$ cat config.mk
export PLATFORM = asap7
export DESIGN_NAME = ram_port_arbiter
export DESIGN_NICKNAME = d
export VERILOG_FILES = /design/src/rtl/ram_port_arbiter.sv
export SDC_FILE = /design/constraint.sdc
export NUM_CORES = 1
export LEC_CHECK = 0
export ABC_AREA = 1
export BUFFER_PORTS_ARGS = -buffer_cell BUFx2_ASAP7_75t_R
export CORE_ASPECT_RATIO = 1.75
export CORE_MARGIN = 1.5
export CORE_UTILIZATION = 35
export CORNER = BC
export CTS_CLUSTER_DIAMETER = 40
export DETAILED_ROUTE_END_ITERATION = 12
export GPL_TIMING_DRIVEN = 0
export HOLD_SLACK_MARGIN = 2.0
export MAX_ROUTING_LAYER = M5
export PLACE_DENSITY = 0.89
export SETUP_SLACK_MARGIN = 5.0
export SYNTH_ARGS = -nofsm -noshare
export SYNTH_HDL_FRONTEND = slang
export SYNTH_SLANG_ARGS = --single-unit
$ cat constraint.sdc
# times in ps, capacitances in fF
create_clock -name clk_i -period 390 [get_ports clk_i]
set_input_delay 78 -clock clk_i [delete_from_list [all_inputs] [get_ports clk_i]]
set_output_delay 78 -clock clk_i [all_outputs]
set_load 3 [all_outputs]
$ cat src/rtl/ram_port_arbiter.sv
// Two-requester RAM port arbiter (instruction read port, data read/write port) with programmer blocking.
// Define ARB_ROUND_ROBIN_EN for alternating arbitration on contention; default is fixed data-over-instruction priority.
module ram_port_arbiter #(
    parameter int ADDR_W = 17,
    parameter int NB_COL = 4
) (
    input  logic                clk_i,
    input  logic                rst_i,
    input  logic                prog_busy_i,
    // instruction requester
    input  logic                ins_req_i,
    input  logic [ADDR_W-1:0]   ins_addr_i,
    output logic                ins_gnt_o,
    output logic                ins_rvalid_o,
    output logic [NB_COL*8-1:0] ins_rdata_o,
    // data requester
    input  logic                dat_req_i,
    input  logic                dat_we_i,
    input  logic [NB_COL-1:0]   dat_strb_i,
    input  logic [ADDR_W-1:0]   dat_addr_i,
    input  logic [NB_COL*8-1:0] dat_wdata_i,
    output logic                dat_gnt_o,
    output logic                dat_rvalid_o,
    output logic [NB_COL*8-1:0] dat_rdata_o,
    // RAM side
    output logic                ram_rd_en_o,
    output logic [ADDR_W-1:0]   ram_rd_addr_o,
    output logic [ADDR_W-1:0]   ram_wr_addr_o,
    output logic [NB_COL*8-1:0] ram_wr_data_o,
    output logic [NB_COL-1:0]   ram_wr_strb_o,
    input  logic [NB_COL*8-1:0] ram_rd_data_i,
    // debug: 0 = IDLE, 1 = SERVE, 2 = BLOCK
    output logic [1:0]          state_o
);

    // Handshake: a request is accepted in the cycle its gnt is high; requesters hold
    // address/data/strobe stable until then. rvalid is high for exactly one cycle,
    // one cycle after the grant, and the owner must accept it unconditionally.

    typedef enum logic [1:0] {IDLE = 2'd0, SERVE = 2'd1, BLOCK = 2'd2} state_t;
    typedef enum logic [1:0] {OWN_NONE, OWN_INS, OWN_DAT_RD, OWN_DAT_WR} owner_t;

    state_t state_q, state_d;
    owner_t owner_q, owner_d;
    logic   can_grant;
    logic   pick_dat;

    assign can_grant = !rst_i && !prog_busy_i && (state_q != BLOCK);

`ifdef ARB_ROUND_ROBIN_EN
    // set when the data port won the most recent simultaneous-request grant
    logic last_dat_q;

    assign pick_dat = dat_req_i && (!ins_req_i || !last_dat_q);

    always_ff @(posedge clk_i) begin
        if (rst_i) begin
            last_dat_q <= 1'b0;
        end else if (can_grant && ins_req_i && dat_req_i) begin
            last_dat_q <= pick_dat;
        end
    end
`else
    assign pick_dat = dat_req_i;
`endif

    assign dat_gnt_o = can_grant && pick_dat;
    assign ins_gnt_o = can_grant && ins_req_i && !pick_dat;

    assign ram_rd_en_o   = ins_gnt_o || (dat_gnt_o && !dat_we_i);
    assign ram_rd_addr_o = ins_gnt_o ? ins_addr_i : dat_addr_i;
    assign ram_wr_addr_o = dat_addr_i;
    assign ram_wr_data_o = dat_wdata_i;
    assign ram_wr_strb_o = (dat_gnt_o && dat_we_i) ? dat_strb_i : '0;

    always_comb begin
        state_d = IDLE;
        owner_d = OWN_NONE;
        if (ins_gnt_o) begin
            owner_d = OWN_INS;
        end else if (dat_gnt_o) begin
            owner_d = dat_we_i ? OWN_DAT_WR : OWN_DAT_RD;
        end
        if (prog_busy_i) begin
            state_d = BLOCK;
        end else if (state_q == BLOCK) begin
            state_d = IDLE;
        end else if (ins_gnt_o || dat_gnt_o) begin
            state_d = SERVE;
        end
    end

    always_ff @(posedge clk_i) begin
        if (rst_i) begin
            state_q <= IDLE;
            owner_q <= OWN_NONE;
        end else begin
            state_q <= state_d;
            owner_q <= owner_d;
        end
    end

    // Responses are gated by reset so an access in flight when reset arrives is dropped.
    assign ins_rvalid_o = !rst_i && (owner_q == OWN_INS);
    assign dat_rvalid_o = !rst_i && (owner_q == OWN_DAT_RD || owner_q == OWN_DAT_WR);
    assign ins_rdata_o  = ins_rvalid_o ? ram_rd_data_i : '0;
    assign dat_rdata_o  = (!rst_i && owner_q == OWN_DAT_RD) ? ram_rd_data_i : '0;

    assign state_o = state_q;

endmodule

==> results of run 1 <==
## layer usage
layer  vias up  GRT usage, %  share of wire [%]
M1        1065             -                  -
M2        1190          17.1                 31
M3         302          17.6                 40
M4         125          5.67                 15
M5           0          6.91                 13
M6           0             -                  0
M7           -             -                  0
## cells by family (layout without fill, tap and decap cells)
logic type	Yosys count	count (layout)
simple gates	113	113
buf+inv	71	290
compound gates	20	20
flops	4	4
## cell usage in the layout, fill, tap and decap left out, types with 2 or more instances in the layout
| cell | n |
|---|---|
| DFFHQNx1 | 4 |
| NAND2x2 | 2 |
| BUFx12f | 2 |
| INVx1 | 6 |
| NOR3x1 | 17 |
| NOR2x1 | 10 |
| BUFx2 | 279 |
| NOR2x2 | 12 |
| AND3x1 | 37 |
| AOI21x1 | 18 |
| AND2x2 | 33 |
## registers in the layout, indices dropped and copies added, names as in the netlist
name / count
owner_q: 2
state_o: 2
## worst min-delay path by stage
stage	from	endpoint	slack [ps]	cells past startpoint
finish	state_o[0]$_SDFF_PP0_	state_o[0]$_SDFF_PP0_	58	3
global route	state_o[0]$_SDFF_PP0_	state_o[0]$_SDFF_PP0_	60	3
CTS	state_o[0]$_SDFF_PP0_	state_o[0]$_SDFF_PP0_	58	3
detailed placement	state_o[0]$_SDFF_PP0_	state_o[0]$_SDFF_PP0_	58	3
global placement	state_o[0]$_SDFF_PP0_	state_o[0]$_SDFF_PP0_	57	3
floorplan	state_o[0]$_SDFF_PP0_	state_o[0]$_SDFF_PP0_	55	3
## tightest hold or removal path, stage by stage, from the launching register on
cell      delay, ps
DFFHQNx1         40
NAND2x2          10
NAND2x2          10
AOI21x1           8
## power breakdown
group	leakage [nW]	switching, W	internal, W	total [W]
combinational	24.1	0.0000549	0.0000509	0.000106
sequential	0.648	0.000000796	0.0000164	0.0000172
clock	0.130	0.00000600	0.0000101	0.0000161
total	24.9	0.0000617	0.0000774	0.000139
## metrics by stage
step	instance area (µm²)	setup WS, ps	utilization (%)	instances
6_report	39.2	98.3	67.3	501
5_1_grt	39.2	92.5	67.3	501
2_1_floorplan	21.1	135	-	208
3_3_place_gp	39.0	101	67.0	498
3_5_place_dp	39.0	99.5	67.0	498
4_1_cts	39.2	99.5	67.3	501
## layout make-up
cell class | count | area, µm²
inverter | 7 | 0.350
timing repair buffer | 216 | 15.7
multi-input combinational | 133 | 14.5
fill | 345 | 19.0
clock buffer | 3 | 0.219
buffer | 64 | 5.13
tap | 74 | 2.16
sequential | 4 | 1.17
==> impl_metrics.env, run 1 <==
export IMPL_vias_per_cell=5.35
export IMPL_nets=537
export IMPL_holdCritPathClass="reg2reg"
export IMPL_synthXorXnorAreaFrac_pct=0
export IMPL_clk_latency_ps=25
export IMPL_period_needed_ps=292
export IMPL_core_rowCount=37
export IMPL_cp_cell_sequence="BUFx2 > NOR2x2 > NAND2x2 > NOR2x2 > BUFx12f > AOI21x1 > NOR2x2 > BUFx2"
export IMPL_ioPinCount=249
export IMPL_wl_m2_um=304
export IMPL_maxCapViolCount=0
export IMPL_syn_nets=316
export IMPL_synth_area_leaders="BUFx2, AND3x1, AND2x2"
export IMPL_grt_remaining_overflow=0
export IMPL_routedWlPerCell_um=1.95
export IMPL_fp_dieH_um=13.3
export IMPL_yosysUniqueCellTypes=18
export IMPL_firstDrtPassIters=4
export IMPL_yosys_warnings=1
export IMPL_slew_headroom_pct=79.8
export IMPL_ant_nets=0
export IMPL_post_route_period_util_pct=74.8
export IMPL_crit_path_frequent_cell="NOR2x2"
export IMPL_p_per_area_mw_per_mm2=3550
export IMPL_vias=2682
export IMPL_cts_setup_buffers=0
export IMPL_path_depth=8
export IMPL_core_um2=58.3
export IMPL_async_flop_share_pct=0
export IMPL_slew_violations=0
export IMPL_synth_simple_gate_area_share_pct=57.5
export IMPL_cts_root_buffer="BUFx2"
export IMPL_grt_first_pass_wirelength_um=1430
export IMPL_tns_ps=0
export IMPL_p_leak_nw=24.9
export IMPL_cts_made_buffers=3
export IMPL_power_total_w=0.000139
export IMPL_startpoint="rst_i"
export IMPL_synthAdderAreaFrac_pct=0
export IMPL_vdd_drop_max_mv=1.68
export IMPL_synth_area_um2=21.1
export IMPL_rsz0062_at_grt="no"
export IMPL_start_util_pct=36.2
export IMPL_die_area_um2=118
export IMPL_finalSetupViolCount=0
export IMPL_io_buffers=216
export IMPL_ys_seq_area_share_pct=5.52
export IMPL_status="completed"
export IMPL_gp_congestion=0.614
export IMPL_synth_comb_area_leader="simple AND/OR/NAND/NOR gates"
export IMPL_crit_path_top_delay_cell="NOR2x2"
export IMPL_reg2reg_slack_ps=252
export IMPL_areaGrowthSynthToFinish_pct=85.8
export IMPL_cts_sinks=4
export IMPL_drive_above_1_share_pct=78.0
export IMPL_wirelength_um=977
export IMPL_cts_tree="done"
export IMPL_r2r_end="owner_q[0]$_SDFF_PP0_"
export IMPL_num_antenna_cells=0
export IMPL_synth_top_area_cell="BUFx2"
export IMPL_gr_usage_all_layers_pct=12.4
export IMPL_cpLargestDelayFamily="simple AND/OR/NAND/NOR gates"
export IMPL_ff2ff_path_depth=5
export IMPL_cp_num_buf_inv=3
export IMPL_synth_common_cells="BUFx2, AND3x1, AND2x2"
export IMPL_clk_pin_slew_ps=7
export IMPL_worst_path_largest_cell_delay_ps=22
export IMPL_hold_slack_ps=57.7
export IMPL_ctsHoldBuffers=0
export IMPL_synth_compound_area_share_pct=11.0
export IMPL_drt_iter0_markers=30
export IMPL_die_w_um=8.87
export IMPL_grt_pass1_vias=2791
export IMPL_crit_type="in2out"
export IMPL_grt_max_degree=11
export IMPL_wl_m4_um=149
export IMPL_synth_flop_cell="DFFHQNx1"
export IMPL_crit_end="ram_rd_addr_o[10]"
export IMPL_crit_fanout=10
export IMPL_syn_instance_count=208
export IMPL_endpoint_kind="output port"
export IMPL_hpwl_um=936
export IMPL_ys_ff_latch=4
export IMPL_avgSynthCellArea_um2=0.101
export IMPL_clock_skew_ps=0.715
export IMPL_synth_most_common_cell="BUFx2"
export IMPL_h_tree_depth=1
export IMPL_critPathArrivalTime_ps=214
export IMPL_cts_buffer_depth=2
export IMPL_drc=0
export IMPL_cts_resized=0
export IMPL_synth_top_cell_area_share_pct=20.7
export IMPL_hold_violations=0
export IMPL_worstMarginPinSlew_ps=64.5
export IMPL_dr_wl_m3_um=393
export IMPL_startpoint_type="primary input"
export IMPL_required_ps=312
export IMPL_clock_fmax_mhz=3430
export IMPL_r2r_start="state_o[1]$_SDFF_PP0_"
Note: power is estimated with default switching activity, not from simulation.
==> inputs of run 2 (changes only) <==
--- a/config.mk
+++ b/config.mk
@@ -9,14 +9,14 @@
 export BUFFER_PORTS_ARGS = -buffer_cell BUFx2_ASAP7_75t_R
 export CORE_ASPECT_RATIO = 1.75
 export CORE_MARGIN = 1.5
-export CORE_UTILIZATION = 35
+export CORE_UTILIZATION = 29
 export CORNER = BC
 export CTS_CLUSTER_DIAMETER = 40
 export DETAILED_ROUTE_END_ITERATION = 12
 export GPL_TIMING_DRIVEN = 0
 export HOLD_SLACK_MARGIN = 2.0
 export MAX_ROUTING_LAYER = M5
-export PLACE_DENSITY = 0.89
+export PLACE_DENSITY = 0.79
 export SETUP_SLACK_MARGIN = 5.0
 export SYNTH_ARGS = -nofsm -noshare
 export SYNTH_HDL_FRONTEND = slang
==> constraint.sdc (replaced) <==
# times in ps, capacitances in fF
create_clock -name clk_i -period 245 [get_ports clk_i]
set_input_delay 49 -clock clk_i [delete_from_list [all_inputs] [get_ports clk_i]]
set_output_delay 49 -clock clk_i [all_outputs]
set_load 3 [all_outputs]
==> impl_metrics.env, run 2 (synthesis results as in run 1) <==
export IMPL_nets=540
export IMPL_dpl_cell_area_um2=39.2
export IMPL_crit_type="reg2out"
export IMPL_ctsHoldBuffers=0
export IMPL_firstDrtPassIters=2
export IMPL_setup_slack_ps=11.7
export IMPL_die_w_um=9.45
export IMPL_p_per_area_mw_per_mm2=5930
export IMPL_startpoint_type="flop"
export IMPL_clk_pin_slew_ps=7
export IMPL_cts_sinks=4
export IMPL_worstMarginPinSlew_ps=49.1
export IMPL_drc=0
export IMPL_holdCritPathClass="in2reg"
export IMPL_ioPinCount=249
export IMPL_final_common_cell="BUFx2"
export IMPL_p_leak_nw=25.5
export IMPL_wl_m4_um=151
export IMPL_drt_iter0_markers=28
export IMPL_clk_latency_ps=33
export IMPL_fin_area_um2=39.9
export IMPL_slew_violations=0
export IMPL_grt_first_pass_wirelength_um=1490
export IMPL_vias_per_cell=5.25
export IMPL_crit_fanout=10
export IMPL_tns_ps=0
export IMPL_areaGrowthSynthToFinish_pct=89.2
export IMPL_period_needed_ps=233
export IMPL_cts_made_buffers=3
export IMPL_place_ws_ps=12.4
export IMPL_hold_violations=0
export IMPL_core_rowCount=41
export IMPL_cts_buffer_depth=2
export IMPL_die_area_um2=135
export IMPL_vias=2688
export IMPL_io_buffers=216
export IMPL_grt_max_degree=11
export IMPL_num_antenna_cells=0
export IMPL_dr_wl_m3_um=406
export IMPL_grt_remaining_overflow=0
export IMPL_fp_dieH_um=14.3
export IMPL_core_um2=71.1
export IMPL_gp_congestion=0.595
export IMPL_rsz0062_at_grt="no"
export IMPL_required_ps=196
export IMPL_slew_headroom_pct=84.7
export IMPL_wirelength_um=1000
export IMPL_cts_resized=0
export IMPL_routedWlPerCell_um=1.96
export IMPL_cts_tree="done"
export IMPL_layout_common_cells="BUFx2, AND3x1, AND2x2"
export IMPL_clock_fmax_mhz=4290
export IMPL_fin_util_pct=56.1
export IMPL_vdd_drop_max_mv=1.18
export IMPL_wl_m2_um=306
export IMPL_critPathArrivalTime_ps=184
export IMPL_nFillCells=419
export IMPL_finalSetupViolCount=0
export IMPL_start_util_pct=29.7
export IMPL_gr_usage_all_layers_pct=11.1
export IMPL_post_route_period_util_pct=95.2
export IMPL_drive_above_1_share_pct=78.1
export IMPL_grt_pass1_vias=2792
export IMPL_clock_skew_ps=0.432
export IMPL_h_tree_depth=1
export IMPL_status="completed"
export IMPL_maxCapViolCount=0
export IMPL_hpwl_um=926
export IMPL_ant_nets=0
export IMPL_endpoint_kind="output port"
export IMPL_cts_root_buffer="BUFx4"
-- run 2: cell count changes in the layout (fill, tap and decap cells not counted), sizes merged --
cell,delta
BUF,+3
-- run 2: what timing repair did --
| item | CTS | global route |
|---|---|---|
| endpoints found under the setup margin | 10 | 0 |
| hold endpoints to repair | 0 | 0 |
| setup buffers | 3 | 0 |
-- run 2: layout make-up --
cell class / instances / area, µm² / area share (%)
timing repair buffer: 219 / 16.1 / 40.4
multi-input combinational: 133 / 14.5 / 36.2
buffer: 64 / 5.13 / 12.9
tap: 82 / 2.39 / 5.99
sequential: 4 / 1.17 / 2.92
inverter: 7 / 0.350 / 0.876
clock buffer: 3 / 0.306 / 0.767
-- run 2: critical path, stage by stage (launching register included) --
cell and delay [ps]:
DFFHQNx1 41, INVx4 9, NAND2x2 11, NAND2x2 15, NOR2x2 14, BUFx12f 18, AOI21x1 13, NOR2x2 9
BUFx2 17
-- run 2: worst paths after layout --
check                   startpoint                     to  slack (ps)  depth (start not counted)
max          state_o[1]$_SDFF_PP0_       ram_rd_addr_o[9]          12                          8
min                    prog_busy_i  state_o[1]$_SDFF_PP0_          31                          2
max reg2reg  state_o[1]$_SDFF_PP0_  owner_q[0]$_SDFF_PP0_         114                          6
min reg2reg  state_o[0]$_SDFF_PP0_  state_o[0]$_SDFF_PP0_          60                          3
-- run 2: metrics by stage --
step	cells	hold WS [ps]	power, W
finish	512	31.4	0.000237
global route	512	31.1	0.000246
CTS	512	31.1	0.000239
detailed placement	506	58.5	0.000198
global placement	506	57.6	0.000197
floorplan	208	51.2	0.000122
-- run 2: where the power goes --
group / internal [W] / leakage [nW] / switching (W)
Clock: 0.0000290 / 0.228 / 0.00000978
Sequential: 0.0000261 / 0.648 / 0.00000131
Combinational: 0.0000823 / 24.7 / 0.0000881
-- run 2: routing by layer --
| layer | vias to the layer above | share of wire (%) | global-route usage (%) |
|---|---|---|---|
| M1 | 1071 | - | - |
| M2 | 1191 | 31 | 15.4 |
| M3 | 297 | 40 | 15.0 |
| M4 | 129 | 15 | 5.27 |
| M5 | 0 | 14 | 6.94 |
| M6 | 0 | 0 | - |
| M7 | - | 0 | - |
==> inputs of run 3 (changes only) <==
--- a/config.mk
+++ b/config.mk
@@ -7,16 +7,18 @@
 export LEC_CHECK = 0
 export ABC_AREA = 1
 export BUFFER_PORTS_ARGS = -buffer_cell BUFx2_ASAP7_75t_R
+export CELL_PAD_IN_SITES_DETAIL_PLACEMENT = 1
+export CELL_PAD_IN_SITES_GLOBAL_PLACEMENT = 2
 export CORE_ASPECT_RATIO = 1.75
 export CORE_MARGIN = 1.5
-export CORE_UTILIZATION = 29
+export CORE_UTILIZATION = 12
 export CORNER = BC
 export CTS_CLUSTER_DIAMETER = 40
 export DETAILED_ROUTE_END_ITERATION = 12
 export GPL_TIMING_DRIVEN = 0
 export HOLD_SLACK_MARGIN = 2.0
 export MAX_ROUTING_LAYER = M5
-export PLACE_DENSITY = 0.79
+export PLACE_DENSITY_LB_ADDON = 0.1
 export SETUP_SLACK_MARGIN = 5.0
 export SYNTH_ARGS = -nofsm -noshare
 export SYNTH_HDL_FRONTEND = slang
==> impl_metrics.env, run 3 (synthesis results as in run 1) <==
export IMPL_status="completed"
export IMPL_holdCritPathClass="in2reg"
export IMPL_p_leak_nw=27.0
export IMPL_holdPathStages=2
export IMPL_clk_latency_ps=33
export IMPL_die_w_um=13.0
export IMPL_p_per_area_mw_per_mm2=5790
export IMPL_grt_max_degree=11
export IMPL_drive_above_1_share_pct=78.5
export IMPL_cts_buffer_depth=2
export IMPL_wirelength_um=1210
export IMPL_hold_start="prog_busy_i"
export IMPL_startpoint_type="flop"
export IMPL_cpLargestDelayFamily="simple AND/OR/NAND/NOR gates"
export IMPL_grt_first_pass_wirelength_um=1710
export IMPL_ioPinCount=249
export IMPL_num_antenna_cells=0
export IMPL_crit_path_frequent_cell="NAND2x2"
export IMPL_core_rowCount=64
export IMPL_gr_usage_all_layers_pct=6.72
export IMPL_vdd_drop_max_mv=1.16
export IMPL_path_depth=7
export IMPL_reg2reg_slack_ps=98
export IMPL_cts_tree="done"
export IMPL_worst_path_largest_cell_delay_ps=42
export IMPL_layout_common_cells="BUFx2, AND3x1, AND2x2"
export IMPL_vias_per_cell=4.83
export IMPL_rsz0062_at_grt="yes"
export IMPL_nets=543
export IMPL_crit_type="reg2out"
export IMPL_r2r_end="owner_q[0]$_SDFF_PP0_"
export IMPL_clk_pin_slew_ps=7
export IMPL_ff2ff_path_depth=7
export IMPL_hpwl_um=1120
export IMPL_critPathArrivalTime_ps=188
export IMPL_gp_congestion=0.561
export IMPL_clock_fmax_mhz=4220
export IMPL_fin_util_pct=24.6
export IMPL_vias=2711
export IMPL_slew_headroom_pct=84.5
export IMPL_wl_m4_um=177
export IMPL_required_ps=196
export IMPL_slew_violations=0
export IMPL_post_route_period_util_pct=96.7
export IMPL_finalSetupViolCount=0
export IMPL_clock_skew_ps=0.242
export IMPL_firstDrtPassIters=3
export IMPL_routedWlPerCell_um=2.16
export IMPL_period_needed_ps=237
export IMPL_core_um2=173
export IMPL_tns_ps=0
export IMPL_grt_remaining_overflow=0
export IMPL_cts_root_buffer="BUFx4"
export IMPL_maxCapViolCount=0
export IMPL_io_buffers=216
export IMPL_start_util_pct=12.2
export IMPL_r2r_start="state_o[1]$_SDFF_PP0_"
export IMPL_h_tree_depth=1
export IMPL_drc=0
export IMPL_drt_iter0_markers=20
export IMPL_endpoint_kind="output port"
export IMPL_grt_pass1_vias=2911
export IMPL_cts_sinks=4
export IMPL_crit_path_top_delay_cell="DFFHQNx1"
export IMPL_hold_violations=0
export IMPL_cp_cell_sequence="INVx4 > NAND2x2 > NAND2x2 > BUFx3 > NOR2x1 > AND3x1 > BUFx2"
export IMPL_cts_made_buffers=3
export IMPL_final_common_cell="BUFx2"
export IMPL_hold_end="state_o[1]$_SDFF_PP0_"
export IMPL_die_area_um2=268
export IMPL_fp_dieH_um=20.5
export IMPL_crit_fanout=7
export IMPL_ant_nets=0
export IMPL_dr_wl_m3_um=503
export IMPL_areaGrowthSynthToFinish_pct=101
export IMPL_worstMarginPinSlew_ps=49.7
export IMPL_cp_num_buf_inv=3
export IMPL_wl_m2_um=378
run 3: cell types whose count changed in the layout (fill, tap and decap cells not counted):
cell and change:
BUFx3 +9, BUFx6f +11, DFFHQNx2 +1, BUFx2 -17
DFFHQNx1 -1
run 3: worst max-delay path by stage:
stage | startpoint | endpoint | slack [ps]
finish | state_o[1]$_SDFF_PP0_ | ram_wr_strb_o[1] | 8
global route | state_o[1]$_SDFF_PP0_ | ram_rd_addr_o[6] | 0.7
CTS | state_o[1]$_SDFF_PP0_ | ram_rd_addr_o[11] | 5
detailed placement | rst_i | ram_rd_addr_o[9] | 5
global placement | rst_i | ram_rd_addr_o[9] | 6
floorplan | dat_req_i | ram_rd_addr_o[10] | 48
run 3: routing by layer:
metal	up-vias	GRT usage [%]	part of all wire, %
M1	1079	-	-
M2	1213	8.90	31
M3	292	9.75	41
M4	127	3.27	15
M5	0	3.62	13
M6	0	-	0
M7	-	-	0
run 3: through the flow:
step / hold slack (ps) / setup slack, ps / total power, W / std cells / cell area (µm²)
after floorplan: 51.2 / 48.3 / 0.000122 / 208 / 21.1
after global placement: 60.6 / 6.21 / 0.000201 / 552 / 40.6
after detailed placement: 60.9 / 5.36 / 0.000201 / 552 / 40.6
after CTS: 31.5 / 4.95 / 0.000243 / 559 / 41.4
after global routing: 31.5 / 0.739 / 0.000257 / 561 / 42.4
final: 31.7 / 8.07 / 0.000246 / 561 / 42.4
run 3: final cells by class:
class,instances,area [µm²]
clock buffer,3,0.306
inverter,7,0.350
fill,1048,130
multi-input combinational,133,14.5
tap,128,3.73
buffer,64,5.18
sequential,4,1.18
timing repair buffer,222,17.2
run 3: where the power goes:
| group | switching (W) | internal (W) |
|---|---|---|
| Clock | 0.00000980 | 0.0000290 |
| Combinational | 0.0000908 | 0.0000888 |
| Sequential | 0.00000134 | 0.0000262 |
| Total | 0.000102 | 0.000144 |
run 3: timing repair:
action / in CTS / in global routing
pin swaps: 1 / 15
setup endpoints to repair: 10 / 43
resized for setup: 0 / 30
hold buffers: 0 / 0
setup buffers: 4 / 1
gates cloned: 0 / 1
